## config.mk

```make
export PLATFORM = asap7
export DESIGN_NAME = mem_master
export DESIGN_NICKNAME = d
export VERILOG_FILES = /design/src/rtl/mem_pkg.sv /design/src/rtl/mem_lane_align.sv /design/src/rtl/mem_master.sv
export SDC_FILE = /design/constraint.sdc
export NUM_CORES = 1
export LEC_CHECK = 0
export BUFFER_PORTS_ARGS = -buffer_cell BUFx4_ASAP7_75t_R
export CAP_MARGIN = 20
export CORE_UTILIZATION = 25
export CORNER = TC
export DETAILED_ROUTE_END_ITERATION = 12
export HOLD_SLACK_MARGIN = 2.0
export PLACE_DENSITY = 0.45
export SLEW_MARGIN = 20
export SYNTH_ARGS = -nofsm -noshare
export SYNTH_HDL_FRONTEND = slang
export SYNTH_SLANG_ARGS = --single-unit
```

## constraint.sdc

```tcl
# times in ps, capacitances in fF
create_clock -name clk -period 260 [get_ports clk]
set_input_delay 52 -clock clk [delete_from_list [all_inputs] [get_ports clk]]
set_output_delay 52 -clock clk [all_outputs]
set_load 5 [all_outputs]
```

## src/rtl/mem_pkg.sv

```systemverilog
// =============================================================================
//  mem_pkg : shared size encodings, FSM states and byte-order helper
//  Revision: 1.0
// =============================================================================
`default_nettype none

package mem_pkg;

    localparam logic [1:0] SZ_BYTE = 2'd0;
    localparam logic [1:0] SZ_HALF = 2'd1;
    localparam logic [1:0] SZ_WORD = 2'd2;

    typedef enum logic [2:0] {
        ST_IDLE   = 3'd0,
        ST_RD     = 3'd1,
        ST_RMW_RD = 3'd2,
        ST_WR     = 3'd3,
        ST_RESP   = 3'd4
    } state_t;

    // Memory read data carries the base byte in [31:24]; flip to base-in-[7:0].
    function automatic logic [31:0] byte_swap32(input logic [31:0] r);
        return {r[7:0], r[15:8], r[23:16], r[31:24]};
    endfunction

endpackage

`default_nettype wire

```

## src/rtl/mem_lane_align.sv

```systemverilog
// =============================================================================
//  mem_lane_align : load extract/extend and store merge on a base-in-[7:0] word
//  Revision: 1.0
// =============================================================================
`default_nettype none

module mem_lane_align
    import mem_pkg::*;
(
    input  logic [31:0] i_le,
    input  logic [1:0]  i_lane,
    input  logic [1:0]  i_size,
    input  logic        i_signed,
    input  logic [31:0] i_wdata,
    output logic [31:0] o_load,
    output logic [31:0] o_merged
);

    logic [7:0]  w_byte;
    logic [15:0] w_half;

    // Half accesses are only legal at lanes 0 and 2, so lane[1] picks the half.
    assign w_byte = i_le[{i_lane, 3'b000} +: 8];
    assign w_half = i_le[{i_lane[1], 4'b0000} +: 16];

    always_comb begin
        o_load   = i_le;
        o_merged = i_wdata;
        case (i_size)
            SZ_BYTE: begin
                o_load   = {{24{i_signed & w_byte[7]}}, w_byte};
                o_merged = i_le;
                o_merged[{i_lane, 3'b000} +: 8] = i_wdata[7:0];
            end
            SZ_HALF: begin
                o_load   = {{16{i_signed & w_half[15]}}, w_half};
                o_merged = i_le;
                o_merged[{i_lane[1], 4'b0000} +: 16] = i_wdata[15:0];
            end
            default: ;
        endcase
    end

endmodule

`default_nettype wire

```

## src/rtl/mem_master.sv

```systemverilog
// =============================================================================
//  mem_master : CPU load/store to 32-bit memory port bridge with sub-word RMW
//  Revision: 1.0
// =============================================================================
`default_nettype none

module mem_master
    import mem_pkg::*;
#(
    parameter int MEM_BYTES = 1024,
    parameter int ADDR_W    = 32
) (
    input  logic              clk,
    input  logic              rst_n,
    input  logic              req_valid,
    output logic              req_ready,
    input  logic              req_write,
    input  logic [1:0]        req_size,
    input  logic              req_signed,
    input  logic [ADDR_W-1:0] req_addr,
    input  logic [31:0]       req_wdata,
    output logic              resp_valid,
    output logic [31:0]       resp_rdata,
    output logic              resp_err,
    output logic [ADDR_W-1:0] address,
    output logic [31:0]       write_data,
    input  logic [31:0]       mem_out,
    output logic              _mem_read,
    output logic              _mem_write
);

    localparam logic [ADDR_W:0] c_MEM_LIMIT = (ADDR_W+1)'(MEM_BYTES);

    state_t              r_state;
    state_t              w_next;
    logic [1:0]          r_lane;
    logic [1:0]          r_size;
    logic                r_signed;
    logic [31:0]         r_wdata;
    logic [31:0]         r_merge;
    logic [31:0]         r_rdata;
    logic                r_err;
    logic [ADDR_W-1:0]   r_address;

    logic [ADDR_W-1:0]   w_base;
    logic                w_accept;
    logic                w_err;
    logic [31:0]         w_le;
    logic [31:0]         w_load;
    logic [31:0]         w_merged;

    assign w_base   = {req_addr[ADDR_W-1:2], 2'b00};
    assign w_accept = req_valid && req_ready;
    assign w_err    = (req_size == 2'd3)
                   || (req_size == SZ_HALF && req_addr[0])
                   || (req_size == SZ_WORD && req_addr[1:0] != 2'b00)
                   || (({1'b0, w_base} + (ADDR_W+1)'(3)) >= c_MEM_LIMIT);
    assign w_le     = byte_swap32(mem_out);

    mem_lane_align u_align (
        .i_le     (w_le),
        .i_lane   (r_lane),
        .i_size   (r_size),
        .i_signed (r_signed),
        .i_wdata  (r_wdata),
        .o_load   (w_load),
        .o_merged (w_merged)
    );

    always_ff @(posedge clk) begin
        if (!rst_n) r_state <= ST_IDLE;
        else        r_state <= w_next;
    end

    always_comb begin
        w_next = r_state;
        case (r_state)
            ST_IDLE: begin
                if (w_accept) begin
                    if (w_err)                   w_next = ST_RESP;
                    else if (!req_write)         w_next = ST_RD;
                    else if (req_size == SZ_WORD) w_next = ST_WR;
                    else                         w_next = ST_RMW_RD;
                end
            end
            ST_RD:     w_next = ST_RESP;
            ST_RMW_RD: w_next = ST_WR;
            ST_WR:     w_next = ST_RESP;
            ST_RESP:   w_next = ST_IDLE;
            default:   w_next = ST_IDLE;
        endcase
    end

    always_ff @(posedge clk) begin
        if (!rst_n) begin
            r_lane    <= '0;
            r_size    <= '0;
            r_signed  <= 1'b0;
            r_wdata   <= '0;
            r_merge   <= '0;
            r_rdata   <= '0;
            r_err     <= 1'b0;
            r_address <= '0;
        end else begin
            if (w_accept) begin
                r_lane   <= req_addr[1:0];
                r_size   <= req_size;
                r_signed <= req_signed;
                r_wdata  <= req_wdata;
                r_err    <= w_err;
                r_rdata  <= '0;
                // The memory-side address/data only move for a real access.
                if (!w_err) r_address <= w_base;
                if (!w_err && req_write && req_size == SZ_WORD) r_merge <= req_wdata;
            end
            if (r_state == ST_RD)     r_rdata <= w_load;
            if (r_state == ST_RMW_RD) r_merge <= w_merged;
        end
    end

    assign req_ready  = (r_state == ST_IDLE);
    assign resp_valid = (r_state == ST_RESP);
    assign resp_rdata = r_rdata;
    assign resp_err   = r_err;
    assign address    = r_address;
    assign write_data = r_merge;
    // Strobes are gated by reset so an aborted operation never touches memory.
    assign _mem_read  = rst_n && (r_state == ST_RD || r_state == ST_RMW_RD);
    assign _mem_write = rst_n && (r_state == ST_WR);

endmodule

`default_nettype wire

```

## asap7_excerpts/config.mk

```make
# From asap7/config.mk (excerpt)
# A value set with ?= is a default, which the design's own settings replace.
export DONT_USE_CELLS          = *x1p*_ASAP7* *xp*_ASAP7*
export DONT_USE_CELLS          += SDF* ICG*
export PLACE_DENSITY ?= 0.60
export MIN_ROUTING_LAYER       ?= M2
export MIN_CLK_ROUTING_LAYER   ?= M4
export MAX_ROUTING_LAYER       ?= M7
```

## asap7_excerpts/tech.lef

```lef
# From asap7/lef/asap7_tech_1x_201209.lef (excerpt)
LAYER M1
  TYPE ROUTING ;
  DIRECTION VERTICAL ;
  PITCH 0.036 ;
  WIDTH 0.018 ;
END M1
LAYER M2
  TYPE ROUTING ;
  DIRECTION HORIZONTAL ;
  WIDTH 0.018 ;
  PITCH 0.045 0.036 ;
END M2
LAYER M3
  TYPE ROUTING ;
  DIRECTION VERTICAL ;
  PITCH 0.036 ;
  WIDTH 0.018 ;
END M3
LAYER M4
  TYPE ROUTING ;
  DIRECTION HORIZONTAL ;
  PITCH 0.048 ;
  WIDTH 0.024 ;
END M4
LAYER M5
  TYPE ROUTING ;
  DIRECTION VERTICAL ;
  PITCH 0.048 ;
  WIDTH 0.024 ;
END M5
LAYER M6
  TYPE ROUTING ;
  DIRECTION HORIZONTAL ;
  PITCH 0.064 ;
  WIDTH 0.032 ;
END M6
LAYER M7
  TYPE ROUTING ;
  DIRECTION VERTICAL ;
  PITCH 0.064 ;
  WIDTH 0.032 ;
  TYPE ROUTING ;
  DIRECTION VERTICAL ;
END M7
# From asap7/lef/asap7sc7p5t_28_R_1x_220121a.lef (excerpt)
SITE asap7sc7p5t
  CLASS CORE ;
  SIZE 0.054 BY 0.270 ;
END asap7sc7p5t
```

## asap7_excerpts/setRC.tcl

```tcl
# From asap7/setRC.tcl (excerpt)
# Resistance in kohm and capacitance in fF, per um of wire. Final timing uses extracted values instead.
set_layer_rc -layer M2 -resistance 4.62311E-02 -capacitance 1.84542E-01
set_layer_rc -layer M3 -resistance 3.63251E-02 -capacitance 1.53955E-01
set_layer_rc -layer M4 -resistance 2.03083E-02 -capacitance 1.89434E-01
set_layer_rc -layer M5 -resistance 1.93005E-02 -capacitance 1.71593E-01
set_layer_rc -layer M6 -resistance 1.18619E-02 -capacitance 1.76146E-01
set_layer_rc -layer M7 -resistance 1.25311E-02 -capacitance 1.47030E-01
set_wire_rc -signal -resistance 3.23151E-02 -capacitance 1.73323E-01
set_wire_rc -clock -resistance 5.13971E-02 -capacitance 1.44549E-01
```

## asap7_excerpts/cells.lib

```liberty
/* Parts of the Liberty data used for synthesis and timing (excerpt, values as in the source). It
   holds, for a selection of cell families, the type with the most instances after synthesis of run
   1. It also covers part of the worst setup path after layout of run 1. Some of that path's arcs
   have their delay table, with only the index points near the path's slews and loads. The other
   tables are samples, cut to their first index points. Units and nominal conditions, the same in
   each file, are given once. Other cells, attributes and tables are omitted. */
/* asap7/lib/NLDM/asap7sc7p5t_INVBUF_RVT_TT_nldm_220122.lib.gz */
library (asap7sc7p5t_INVBUF_RVT_TT_nldm_211120) {
  delay_model : table_lookup;
  capacitive_load_unit (1,ff);
  leakage_power_unit : "1pW";
  time_unit : "1ps";
  voltage_unit : "1V";
  nom_temperature : 25;
  nom_voltage : 0.7;
  operating_conditions (PVT_0P7V_25C) {
    process : 1;
    temperature : 25;
    voltage : 0.7;
  }
  lu_table_template (delay_template_7x7_x1) {
    variable_1 : input_net_transition;
    variable_2 : total_output_net_capacitance;
  }
  power_lut_template (power_template_7x7_x1) {
    variable_1 : input_transition_time;
    variable_2 : total_output_net_capacitance;
  }
  cell (BUFx2_ASAP7_75t_R) {
    area : 0.0729;
    leakage_power () {
      value : 136.426;
    }
    pin (Y) {
      direction : output;
      function : "A";
      max_capacitance : 92.16;
    }
    pin (A) {
      direction : input;
      capacitance : 0.534279;
    }
  }
  cell (BUFx3_ASAP7_75t_R) {
    area : 0.08748;
    pin (Y) {
      direction : output;
      function : "A";
      max_capacitance : 92.16;
      timing () {
        related_pin : "A";
        timing_sense : positive_unate;
        timing_type : combinational;
        cell_fall (delay_template_7x7_x1) {
          index_1 ("10, 20, 40");
          index_2 ("1.44, 2.88");
          values ( \
            "18.3329, 20.5664", \
            "22.0225, 24.2364", \
            "28.2286, 30.5576" \
          );
        }
      }
    }
    pin (A) {
      direction : input;
      capacitance : 0.62959;
    }
  }
  cell (BUFx6f_ASAP7_75t_R) {
    area : 0.1458;
    pin (Y) {
      direction : output;
      function : "A";
      max_capacitance : 184.32;
      timing () {
        related_pin : "A";
        timing_sense : positive_unate;
        timing_type : combinational;
        cell_fall (delay_template_7x7_x1) {
          index_1 ("10, 20");
          index_2 ("2.88, 5.76, 11.52");
          values ( \
            "17.6858, 19.9362, 23.7036", \
            "21.2604, 23.4789, 27.2467" \
          );
        }
      }
    }
    pin (A) {
      direction : input;
      capacitance : 1.20287;
    }
  }
  cell (INVx1_ASAP7_75t_R) {
    area : 0.04374;
    leakage_power () {
      value : 51.1588;
    }
    pin (Y) {
      direction : output;
      function : "!A";
      max_capacitance : 46.08;
      internal_power () {
        related_pin : "A";
        rise_power (power_template_7x7_x1) {
          index_1 ("5, 10, 20");
          index_2 ("0.72, 1.44");
          values ( \
            "0.121576, 0.124757", \
            "0.116237, 0.119238", \
            "0.114365, 0.116262" \
          );
        }
      }
    }
    pin (A) {
      direction : input;
      capacitance : 0.619928;
    }
  }
}
/* asap7/lib/NLDM/asap7sc7p5t_OA_RVT_TT_nldm_211120.lib.gz */
library (asap7sc7p5t_OA_RVT_TT_nldm_211120) {
  lu_table_template (delay_template_7x7_x1) {
    variable_1 : input_net_transition;
    variable_2 : total_output_net_capacitance;
  }
  cell (OA21x2_ASAP7_75t_R) {
    area : 0.10206;
    pin (Y) {
      direction : output;
      function : "(A1 * B) + (A2 * B)";
      max_capacitance : 92.16;
      timing () {
        related_pin : "A2";
        timing_sense : positive_unate;
        timing_type : combinational;
        cell_fall (delay_template_7x7_x1) {
          index_1 ("5, 10");
          index_2 ("1.44, 2.88");
          values ( \
            "23.7496, 27.2029", \
            "25.1128, 28.5773" \
          );
        }
      }
    }
    pin (A1) {
      direction : input;
      capacitance : 0.554684;
    }
    pin (A2) {
      direction : input;
      capacitance : 0.584891;
    }
    pin (B) {
      direction : input;
      capacitance : 0.572654;
    }
  }
}
/* asap7/lib/NLDM/asap7sc7p5t_SEQ_RVT_TT_nldm_220123.lib */
library (asap7sc7p5t_SEQ_RVT_TT_nldm_220123) {
  lu_table_template (delay_template_7x7) {
    variable_1 : input_net_transition;
    variable_2 : total_output_net_capacitance;
  }
  power_lut_template (passive_power_template_7x1) {
    variable_1 : input_transition_time;
  }
  cell (DFFHQNx1_ASAP7_75t_R) {
    area : 0.2916;
    leakage_power () {
      value : 229.737;
    }
    pin (QN) {
      direction : output;
      function : "IQN";
      max_capacitance : 46.08;
      timing () {
        related_pin : "CLK";
        timing_sense : non_unate;
        timing_type : rising_edge;
        cell_fall (delay_template_7x7) {
          index_1 ("5, 10, 20");
          index_2 ("0.72, 1.44, 2.88");
          values ( \
            "45.3965, 50.6291, 58.9449", \
            "47.1353, 52.3665, 60.6831", \
            "50.4067, 55.6394, 63.9543" \
          );
        }
      }
    }
    pin (CLK) {
      direction : input;
      capacitance : 0.474736;
      internal_power () {
        when : "(!D * !QN)";
        fall_power (passive_power_template_7x1) {
          index_1 ("5, 10, 20");
          values ( \
            "0.573837, 0.570405, 0.564506" \
          );
        }
      }
    }
    pin (D) {
      direction : input;
      capacitance : 0.558822;
    }
    ff (IQN,IQNN) {
      clocked_on : "CLK";
      next_state : "!D";
    }
  }
}
/* asap7/lib/NLDM/asap7sc7p5t_SIMPLE_RVT_TT_nldm_211120.lib.gz */
library (asap7sc7p5t_SIMPLE_RVT_TT_nldm_211120) {
  lu_table_template (delay_template_7x7_x1) {
    variable_1 : input_net_transition;
    variable_2 : total_output_net_capacitance;
  }
  cell (AND3x4_ASAP7_75t_R) {
    area : 0.20412;
    pin (Y) {
      direction : output;
      function : "(A * B * C)";
      max_capacitance : 184.32;
      timing () {
        related_pin : "A";
        timing_sense : positive_unate;
        timing_type : combinational;
        cell_fall (delay_template_7x7_x1) {
          index_1 ("10, 20");
          index_2 ("2.88, 5.76");
          values ( \
            "25.1354, 28.5694", \
            "28.7844, 32.2055" \
          );
        }
      }
    }
    pin (A) {
      direction : input;
      capacitance : 0.994911;
    }
    pin (B) {
      direction : input;
      capacitance : 0.952843;
    }
    pin (C) {
      direction : input;
      capacitance : 0.984791;
    }
  }
}
```

# Word level (Yosys, flattened, before mapping)
# Cells that the tools add are included.
# Widths: inputs -> output; s select.
# classes
addsub	3
n_lt_le_gt_ge	1
eq_ne	9
shifts	6
mux	14
n_bitwise	3
reduce_logical	21
# ops
op	n
$mux 32	5
$pmux 32 s2	2
$bwmux 32	2
$add 32x2->33 const B	1
$ge 33x11->1 const B	1
$shift 16x7->32 const A	1
$shift 8x7->32 const A	1
$shiftx 16x7->32	1
$shiftx 32x6->16	1
$shiftx 32x6->8	1
$shiftx 8x7->32	1
$neg 5->7	2
$pmux 3 s3	1
$reduce_bool 2->1	4
$logic_and 1x1->1	7
$eq 3x2->1 const B	2
$mux 3	2
$eq 2x1->1 const B	2
$eq 2x2->1 const B	2
$logic_or 1x1->1	4
$reduce_and 2->1	2
$eq 3x1->1 const B	1
$eq 3x3->1 const B	1
$logic_not 3->1	1
8 further kinds	9
# totals
regBits	135
input_bits	103
word_cells	66

# Longest topological paths before layout
# Gate-level depths: netlist of run 1.
# depth
ltp_word	11
depth_mapped	8

# Cells and area by module
# From an unflattened synthesis of run 1, not the netlist that was laid out.
# unflattened
cells_unflattened	1008
hier_area_um2	117.340
# by_module_without_submodules
module	instances	cells_each	area_each_um2
mem_master	1	780	94.610
mem_lane_align	1	228	22.730

# Worst setup path after synthesis of run 1
# Ideal clock, no wire load.
# synth_path
path_kind	register -> register
startpoint	register r_lane[1]
endpoint	register r_rdata[26], in the netlist resp_rdata[26]
arrival_ps	270.9
path_slack_ps	-31.0
stages_incl_launch_ff	8
path_buffers	2
cell_sequence	DFFHQNx1 BUFx4f INVx1 OA211x2 OAI21x1 AND4x2 BUFx3 OA211x2
# synth_between
elab_chain_cells	4
word_cells_on_any_way	6
cone_classes	shift (2); mux (2); bitwise (2)
# synth_lines
element	line_no	rtl
start: declaration	mem_master.sv:36	logic [1:0] r_lane;
start signal: assignment	mem_master.sv:106	r_lane <= req_addr[1:0];
$shiftx 32x6->16 or $shiftx 32x6->8 (tied branches)	mem_lane_align.sv:24, mem_lane_align.sv:23	
$and 1x1->1, on equally long branches	mem_lane_align.sv:36, mem_lane_align.sv:31	
$pmux 32 s2 (*)	mem_lane_align.sv:29	case (i_size)
$mux 32 (*)	mem_master.sv:116	if (r_state == ST_RD) r_rdata <= w_load;
end signal: assignment	mem_master.sv:116	
end: declaration	mem_master.sv:41	logic [31:0] r_rdata;
# Mark *: on every way between the ends. The rest lies on a longest branch, timed or not.
# A chain may end at the register's enable or synchronous reset.

# Final worst setup path of run 1
# layout_path
startpoint	register r_state[2]
endpoint	output port _mem_read
# layout_between
elab_chain_cells	3
word_cells_on_any_way	4
cone_classes	eq/ne (2); reduce/logical (2)
# layout_lines
element	line_no	rtl
start: declaration	mem_master.sv:34	state_t r_state;
start signal: assignment	mem_master.sv:72	else r_state <= w_next;
$eq 3x1->1 or $eq 3x2->1 (tied branches)	mem_master.sv:128	assign _mem_read = rst_n && (r_state == ST_RD || r_state == ST_RMW_RD);
$logic_or 1x1->1 (*)	mem_master.sv:128	
$logic_and 1x1->1 (*)	mem_master.sv:128	
end: declaration	mem_master.sv:28	output logic _mem_read,
# Marks and branches as above.

# Cells and area after synthesis of run 1, for the excerpt's cell types
# synth_cell_usage
cell	n	total_area_um2
DFFHQNx1	135	39.366
INVx1	133	5.817
BUFx2	75	5.468
OA21x2	37	3.776
BUFx6f	6	0.875
BUFx3	3	0.262
other types (26)	511	54.033
total	900	109.598

# Cell delays on the worst setup path of the routed design of run 1
# With extracted wires. A load is pins plus wire; the timer also models wire resistance, so a delay can differ from the table's value at that load.
# layout_launch
path_kind	register -> output
launch_clk_at_ps	84.8
# layout_path_arcs
cell	arc	edges	wire_delay_in_ps	input_transition_ps	fanout	load_fF	arc_delay_ps
DFFHQNx1	CLK->QN	rise->fall	0.0	14.5	2	1.59	54.6
BUFx3	A->Y	fall->fall	0.1	26.1	3	2.82	26.0
AND3x4	A->Y	fall->fall	0.2	11.6	2	2.49	25.1
BUFx6f	A->Y	fall->fall	0.4	11.7	2	2.12	17.6
OA21x2	A2->Y	fall->fall	0.3	7.1	1	2.75	27.2
BUFx6f	A->Y	fall->fall	0.8	16.4	1	5.21	21.6
# layout_path_end
arrival_ps	259.3
required_ps	208.0
path_slack_ps	-51.3

==> results.yml, run 1 <==
run_status:
  status: "complete, but fails checks"
  violations: "negative setup slack"
drt:
  drc: 0
  wire_per_inst_um: 2.85
  firstDrtPassIters: 4
  ant_nets: 0
  drt-total-wl_mm: 3.71
  num_vias: 9457
  initialDrtViolationCount: 215
  routed_via_density: 7.25
min_path:
  min_path_type: "in2reg"
  hold_depth: 2
grt:
  grt_pass1_vias: 8820
  grt_use_total: 0.0830
  grt_pass1_wl_mm: 5.29
  overflow: 0
  grt_start_max_net_pins: 51
worst_setup_path:
  ff2ff_path_depth: 8
  worstPathArrival_ps: 259
  worst_path_max_delay_cell: "DFFHQNx1"
  r2r_end: "write_data[26]"
  crit_start: "r_state[2]"
  r2r_start: "r_state[2]"
  path_cells: "BUFx3, AND3x4, BUFx6f, OA21x2, BUFx6f"
  endpoint: "_mem_read"
  cp_num_buf_inv: 3
  slowest_delay_ps: 55
  end_kind: "output pin"
  critical_path_required_ps: 208
  rrSetupSlack_ps: -22
  crit_top_cell: "BUFx6f"
  path_delay_family: "buffers and inverters"
  critical_path_cell_count: 5
  crit_type: "reg2out"
  worstPathMaxFanout: 3
  startpoint_type: "register"
timing:
  clock.fmax_ghz: 3.21
  fin_skew_ps: 8.78
  whs_ps: 10.8
  fin_crit_sh: 1.20
  final-max-slew-violation-count: 0
  hold_violations: 0
  rsz0062_at_grt: "yes"
  final.setup.worst_slack_ps: -51.3
  period_minus_slack_ps: 311
  max_slew_margin: 0.767
  setup_viol: 57
  tightestPinTransition_ps: 74.7
synth:
  yosysMostFrequentCell: "DFFHQNx1"
  ys.flop_type: "DFFHQNx1"
  synth_xor_area_frac: 0
  async_reset_ff_frac: 0
  synth.area.top_cells: "DFFHQNx1 (36%), OA211x2 (7.7%), AO221x1 (5.3%)"
  synth_comb_area_leader: "compound AO/OA/AOI/OAI gates"
  avgSynthCellArea_um2: 0.122
  yosys.area_share.simple: 0.235
  yosysUniqueCellTypes: 32
  yosys.area.top_type_share: 0.359
  synth_area_um2: 110
  netlist_instances: 900
  post-synth-top-area-cell: "DFFHQNx1"
  synthAdderAreaFrac: 0
  synthTopCellsByCount: "DFFHQNx1 (135), INVx1 (133), BUFx2 (75), OA211x2 (72), AO21x1 (62)"
  synth-compound-area-share: 0.291
  ys_warn_count: 1
  yosysSeqAreaShare: 0.359
  ys_ff_latch: 135
die:
  die_w_um: 22.9
  fp.coreArea_um2: 434
  start_util: 0.252
  io_pins: 204
  die_h_um: 22.9
  die_area_um2: 526
  num_rows: 77
run:
  drv_cap: 0
cells_and_area:
  antennaDiodeCount: 0
  fin_cells: 1304
  n_fill_cell: 2167
  final_util: 0.337
  drive_gt1_frac: 0.504
  finalNetCount: 1240
  area_delta_synth_final_pct: 33.4
placed_design:
  dp_cells: 1245
  pre_cts_slack_ps: -53.3
  place.port_buffers: 201
  finalWeightedCongestion: 0.556
  dp_hpwl_mm: 2.84
power_and_ir_drop:
  p_per_area_nw_per_um2: 11200
  peakVddDrop_v: 0.00480
  leakage_nw: 159
  power_mw: 1.64
clock_tree:
  clock_path_buffers: 2
  htreeDepth: 4
  cts_tree: "done"
  clk_pin_slew_ps: 15
  worstSkewPairLatency_ps: 90
  cts-root-buf: "BUFx4"
  numCtsBuffers: 17
  cts.sinks: 135
worst reg2reg max path, stage delays in order (launching register included):
cell,delay [ps]
DFFHQNx1,56
BUFx3,24
INVx2,8
BUFx3,17
OR3x2,54
BUFx6f,32
AO221x1,32
AO221x1,35
AND4x2,22
per-stage QoR:
stage	TNS (ps)	area, um^2
3_5_place_dp	-2808	136
3_3_place_gp	-2720	136
2_1_floorplan	-446	110
4_1_cts	-744	144
5_1_grt	-1161	146
6_report	-651	146
where the power goes:
part | switching, mW | total (mW) | internal, mW
Combinational | 0.139 | 0.284 | 0.145
Sequential | 0.00896 | 0.644 | 0.635
Clock | 0.266 | 0.708 | 0.442
Total | 0.414 | 1.64 | 1.22
how the worst min path moves through the flow:
stage	from	to	slack, ps
global placement	resp_err	resp_err	54
detailed placement	resp_err	resp_err	54
global route	rst_n	resp_rdata[5]	2
finish	rst_n	resp_rdata[6]	11
CTS	rst_n	resp_rdata[6]	4
floorplan	resp_err	resp_err	52
cells in the final DEF, fill, tap and decap left out, drive strengths merged, types with 2 or more instances in the layout:
cell type	instances
OA211	72
TIELO	2
AO21	62
OR3	29
NOR2	36
OA31	8
OA21	37
OR4	6
AND3	25
INV	138
AND4	27
AO22	16
AO32	23
AND2	46
DFFHQN	135
OR2	30
AO33	8
OR5	24
OAI21	2
NOR3	2
NAND2	50
AO221	40
BUF	329
layer usage:
layer	up-vias	global-route usage	wire, um
M7	-	0	0
M4	157	0.0230	225
M1	3677	-	-
M3	506	0.161	1750
M2	5117	0.187	1550
M5	0	0.0351	194
M6	0	0	0
layout make-up:
type                            instances  area (um^2)  area share
Clock buffer                           27         5.44      0.0372
Timing Repair Buffer                  302         32.2       0.220
Multi-Input combinational cell        546         58.3       0.399
Sequential cell                       135         39.4       0.269
Tie cell                                2       0.0875    0.000598
Tap cell                              154         4.49      0.0307
Clock inverter                          5        0.496     0.00339
Inverter                              133         5.89      0.0403
what timing repair did:
action | in CTS | in global routing
setup buffers | 6 | 7
endpoints found under the setup margin | 39 | 100
hold buffers | 8 | 0
gates cloned | 0 | 6
resized for setup | 15 | 36
pin swaps | 3 | 30
endpoints found under the hold margin | 8 | 0
flip-flops by register name, indices dropped and copies added, names as in the netlist:
register,cells
r_signed,1
resp_rdata,32
resp_err,1
r_wdata,32
address,30
write_data,32
r_size,2
r_state,3
r_lane,2
logic make-up (layout without fill, tap and decap cells):
| logic type | after synthesis | after routing |
|---|---|---|
| flops | 135 | 135 |
| compound gates | 271 | 271 |
| buf+inv | 218 | 467 |
| other cells | 1 | 2 |
| simple gates | 275 | 275 |
No activity file was read; power rests on OpenSTA's default activity.
==> run 2, diff against run 1 <==
--- a/config.mk
+++ b/config.mk
@@ -5,13 +5,13 @@
 export SDC_FILE = /design/constraint.sdc
 export NUM_CORES = 1
 export LEC_CHECK = 0
-export BUFFER_PORTS_ARGS = -buffer_cell BUFx4_ASAP7_75t_R
 export CAP_MARGIN = 20
 export CORE_UTILIZATION = 25
 export CORNER = TC
 export DETAILED_ROUTE_END_ITERATION = 12
+export DONT_BUFFER_PORTS = 1
 export HOLD_SLACK_MARGIN = 2.0
-export PLACE_DENSITY = 0.45
+export PLACE_DENSITY = 0.41
 export SLEW_MARGIN = 20
 export SYNTH_ARGS = -nofsm -noshare
 export SYNTH_HDL_FRONTEND = slang
==> results.yml, run 2 (synthesized netlist as in run 1, its figures left out) <==
clock_tree:
  cts_tree: "done"
  htreeDepth: 4
  cts-root-buf: "BUFx4"
  clock_path_buffers: 2
  worstSkewPairLatency_ps: 92
  cts.sinks: 135
  clk_pin_slew_ps: 17
  numCtsBuffers: 17
placed_design:
  dp_cells: 1038
  finalWeightedCongestion: 0.566
  dp_hpwl_mm: 2.75
  place.port_buffers: 0
worst_setup_path:
  end_kind: "output pin"
  startpoint_type: "register"
  ff2ff_path_depth: 8
  rrSetupSlack_ps: -27
  critical_path_required_ps: 208
  r2r_end: "address[2]"
  crit_type: "reg2out"
  r2r_start: "r_state[0]"
  worstPathArrival_ps: 265
  worstPathMaxFanout: 3
die:
  num_rows: 77
  start_util: 0.252
  die_area_um2: 526
  io_pins: 204
  die_w_um: 22.9
  die_h_um: 22.9
  fp.coreArea_um2: 434
grt:
  grt_start_max_net_pins: 112
  grt_pass1_vias: 8500
  grt_pass1_wl_mm: 5.76
  overflow: 0
  grt_use_total: 0.0950
cells_and_area:
  final_cell_mix: "DFFHQNx1 (135), INVx1 (128), BUFx2 (113)"
  fin_cells: 1218
  area_delta_synth_final_pct: 26.7
  drive_gt1_frac: 0.484
  finalNetCount: 1154
  antennaDiodeCount: 0
  final_common_cell: "DFFHQNx1"
  final_util: 0.320
drt:
  wl_m4_um: 373
  routed_via_density: 7.77
  ant_nets: 0
  initialDrtViolationCount: 283
  drc: 0
  wl_m3_mm: 1.98
  routedLengthm2_mm: 1.66
  drt-total-wl_mm: 4.23
  firstDrtPassIters: 4
  num_vias: 9459
  wire_per_inst_um: 3.48
power_and_ir_drop:
  p_per_area_nw_per_um2: 11700
  leakage_nw: 137
  peakVddDrop_v: 0.00434
run_status:
  status: "complete, but fails checks"
  violations: "negative setup slack"
timing:
  clock.fmax_ghz: 3.16
  final-max-slew-violation-count: 0
  fin_skew_ps: 6.10
  period_minus_slack_ps: 317
  tightestPinTransition_ps: 151
  setup_viol: 121
  final.setup.worst_slack_ps: -56.7
  rsz0062_at_grt: "yes"
  fin_crit_sh: 1.22
  tns_ps: -1712
  max_slew_margin: 0.528
  hold_violations: 0
run:
  drv_cap: 0
min_path:
  hold_end: "write_data[30]"
  hold_start: "mem_out[6]"
  hold_depth: 3
  min_path_type: "in2reg"
-- run 2: worst max-delay path by stage --
stage,depth (start not counted),slack [ps],start,endpoint
detailed placement,6,-28,req_addr[29],address[3]
CTS,4,-60,r_state[1],_mem_read
finish,5,-57,r_state[1],_mem_read
global placement,6,-27,req_addr[29],address[3]
global route,5,-69,r_state[1],_mem_read
floorplan,6,-14,req_addr[29],address[3]
-- run 2: through the flow --
| stage | instance area [um^2] | setup WS (ps) | hold WS [ps] | total power [mW] |
|---|---|---|---|---|
| after floorplan | 110 | -14.2 | 51.5 | 0.834 |
| after global routing | 139 | -69.3 | 2.03 | 1.67 |
| after global placement | 116 | -26.6 | 54.3 | 0.867 |
| after detailed placement | 116 | -28.5 | 54.1 | 0.867 |
| final | 139 | -56.7 | 10.2 | 1.62 |
| after CTS | 136 | -59.7 | 2.20 | 1.62 |
-- run 2: what timing repair did --
item / in CTS / in global routing
gates cloned: 15 / 2
setup endpoints to repair: 71 / 124
hold buffers: 92 / 21
setup buffers: 20 / 3
hold endpoints to repair: 112 / 22
pin swaps: 53 / 14
-- run 2: metal layers --
layer	up-vias	part of all wire	global-route usage
M1	3505	-	-
M2	5226	0.39	0.204
M3	566	0.47	0.179
M4	158	0.088	0.0446
M5	2	0.052	0.0392
M6	2	0	0
M7	-	0	0
-- run 2: layout make-up --
| class | instances | area (um^2) |
|---|---|---|
| Fill cell | 2108 | 296 |
| Tie cell | 2 | 0.0875 |
| Clock buffer | 20 | 4.21 |
| Sequential cell | 135 | 39.4 |
| Timing Repair Buffer | 216 | 22.2 |
| Clock inverter | 12 | 2.90 |
| Tap cell | 154 | 4.49 |
| Inverter | 133 | 5.92 |
| Multi-Input combinational cell | 546 | 59.7 |
-- run 2: where the power goes --
| part | switching, mW | total [mW] | internal, mW | leakage, nW |
|---|---|---|---|---|
| Combinational | 0.141 | 0.287 | 0.145 | 99.0 |
| Sequential | 0.00993 | 0.643 | 0.633 | 29.8 |
| Clock | 0.316 | 0.690 | 0.374 | 8.20 |
-- run 2: critical path: stages (launching register included) --
cell and delay [ps]:
DFFHQNx1 57, BUFx3 24, INVx2 9, AND3x4 28
BUFx6f 18, OA21x2 35
==> run 3, diff against run 2 <==
--- a/config.mk
+++ b/config.mk
@@ -6,12 +6,12 @@
 export NUM_CORES = 1
 export LEC_CHECK = 0
 export CAP_MARGIN = 20
-export CORE_UTILIZATION = 25
+export CORE_UTILIZATION = 55
 export CORNER = TC
 export DETAILED_ROUTE_END_ITERATION = 12
 export DONT_BUFFER_PORTS = 1
 export HOLD_SLACK_MARGIN = 2.0
-export PLACE_DENSITY = 0.41
+export PLACE_DENSITY = 0.72
 export SLEW_MARGIN = 20
 export SYNTH_ARGS = -nofsm -noshare
 export SYNTH_HDL_FRONTEND = slang
==> constraint.sdc (replaced) <==
# times in ps, capacitances in fF
create_clock -name clk -period 330 [get_ports clk]
set_input_delay 66 -clock clk [delete_from_list [all_inputs] [get_ports clk]]
set_output_delay 66 -clock clk [all_outputs]
set_load 5 [all_outputs]
==> results.yml, run 3 (synthesized netlist as in run 1, its figures left out) <==
power_and_ir_drop:
  peakVddDrop_v: 0.00285
  comb_power_share: 0.128
  p_per_area_nw_per_um2: 9750
  clkPwrFrac: 0.416
  leakage_nw: 105
  p_switching_mw: 0.267
  swShare: 0.239
  p_seq_frac: 0.456
  p_int_mw: 0.850
timing:
  rsz0062_at_grt: "no"
  max_slew_margin: 0.550
  period_minus_slack_ps: 320
  tightestPinTransition_ps: 144
  clock.fmax_ghz: 3.13
  hold_violations: 0
  tns_ps: 0
  fin_skew_ps: 5.54
  final-max-slew-violation-count: 0
  fin_crit_sh: 0.968
  whs_ps: 7.94
  setup_viol: 0
clock_tree:
  cts.sinks: 135
  cts_tree: "done"
  clk_pin_slew_ps: 14
  numCtsBuffers: 17
  cts-root-buf: "BUFx4"
  clock_path_buffers: 2
  worstSkewPairLatency_ps: 84
  htreeDepth: 4
placed_design:
  finalWeightedCongestion: 0.630
  dp_cells: 943
  dp_hpwl_mm: 2.08
  place.port_buffers: 0
die:
  fp.coreArea_um2: 193
  io_pins: 204
  die_w_um: 16.1
  start_util: 0.567
  die_h_um: 16.1
  num_rows: 51
  die_area_um2: 260
cells_and_area:
  antennaDiodeCount: 0
  final_cell_mix: "DFFHQNx1 (135), INVx1 (132), OA211x2 (72)"
  finalNetCount: 980
  final_common_cell: "DFFHQNx1"
  fin_cells: 986
  drive_gt1_frac: 0.338
  area_delta_synth_final_pct: 4.52
drt:
  routed_via_density: 8.83
  wl_m4_um: 466
  num_vias: 8704
  wl_m3_mm: 1.32
  drt-total-wl_mm: 2.84
  firstDrtPassIters: 4
  wire_per_inst_um: 2.88
  drc: 0
  initialDrtViolationCount: 277
  routedLengthm2_um: 871
  ant_nets: 0
run:
  drv_cap: 0
min_path:
  min_path_type: "in2reg"
  hold_start: "rst_n"
  hold_depth: 1
worst_setup_path:
  ff2ff_path_depth: 6
  end_kind: "output pin"
  worst_path_max_delay_cell: "DFFHQNx1"
  startpoint_type: "register"
  worstPathMaxFanout: 8
  path_cells: "INVx2, AND3x1, OA21x2"
  crit_type: "reg2out"
  slowest_delay_ps: 69
  r2r_start: "r_state[2]"
  worstPathArrival_ps: 254
  critical_path_required_ps: 264
  crit_start: "r_state[1]"
grt:
  grt_use_total: 0.128
  grt_start_max_net_pins: 83
  grt_pass1_vias: 7894
  grt_pass1_wl_mm: 4.22
  overflow: 0
run_status:
  status: "complete, no violations"
run 3: power groups by stage:
stage | clock network [mW] | logic [mW] | registers [mW]
floorplan | 0 | 0.134 | 0.521
global placement | 0 | 0.133 | 0.524
detailed placement | 0 | 0.134 | 0.524
CTS | 0.467 | 0.140 | 0.509
global route | 0.482 | 0.148 | 0.509
finish | 0.465 | 0.143 | 0.509
run 3: cell type report:
type	count	area (um^2)
tap	102	2.97
fill	1009	78.8
clock inverter	2	0.146
inverter	133	5.83
clock buffer	24	4.59
sequential	135	39.4
timing repair buffer	42	3.83
multi-input combinational	546	57.7
tie	2	0.0875
run 3: layer usage:
metal  part of all wire  track usage  vias up
M4                 0.16       0.0648      160
M7                    0            0        -
M5                0.062       0.0506        2
M2                 0.31        0.264     4529
M6                    0            0        0
M3                 0.47        0.250      862
M1                    -            -     3151
run 3: final timing paths:
kind / to / slack [ps]
worst min register to register: resp_err / 54
worst max register to register: resp_rdata[27] / 29
worst max-delay path: _mem_read / 10
worst min-delay path: resp_rdata[28] / 8
run 3: per-stage QoR:
| step | area (um^2) | utilization | power, mW | setup WS (ps) |
|---|---|---|---|---|
| floorplan | 110 | - | 0.655 | 34.9 |
| global placement | 108 | 0.561 | 0.656 | 12.2 |
| detailed placement | 108 | 0.561 | 0.658 | 8.43 |
| CTS | 114 | 0.590 | 1.12 | 3.73 |
| global route | 115 | 0.593 | 1.14 | 0.0764 |
| finish | 115 | 0.593 | 1.12 | 10.5 |
run 3: timing repair:
action,4_1_cts,5_1_grt
pin swaps,1,1
gates resized for setup,2,1
endpoints found under the hold margin,41,2
hold buffers,11,2
endpoints found under the setup margin,1,17
setup buffers,1,3
run 3: critical path, delay by kind of cell, from the launching register on:
kind / cells / cell delay (ps)
compound gates: 1 / 37
flops: 1 / 69
buf+inv: 1 / 28
simple gates: 1 / 33
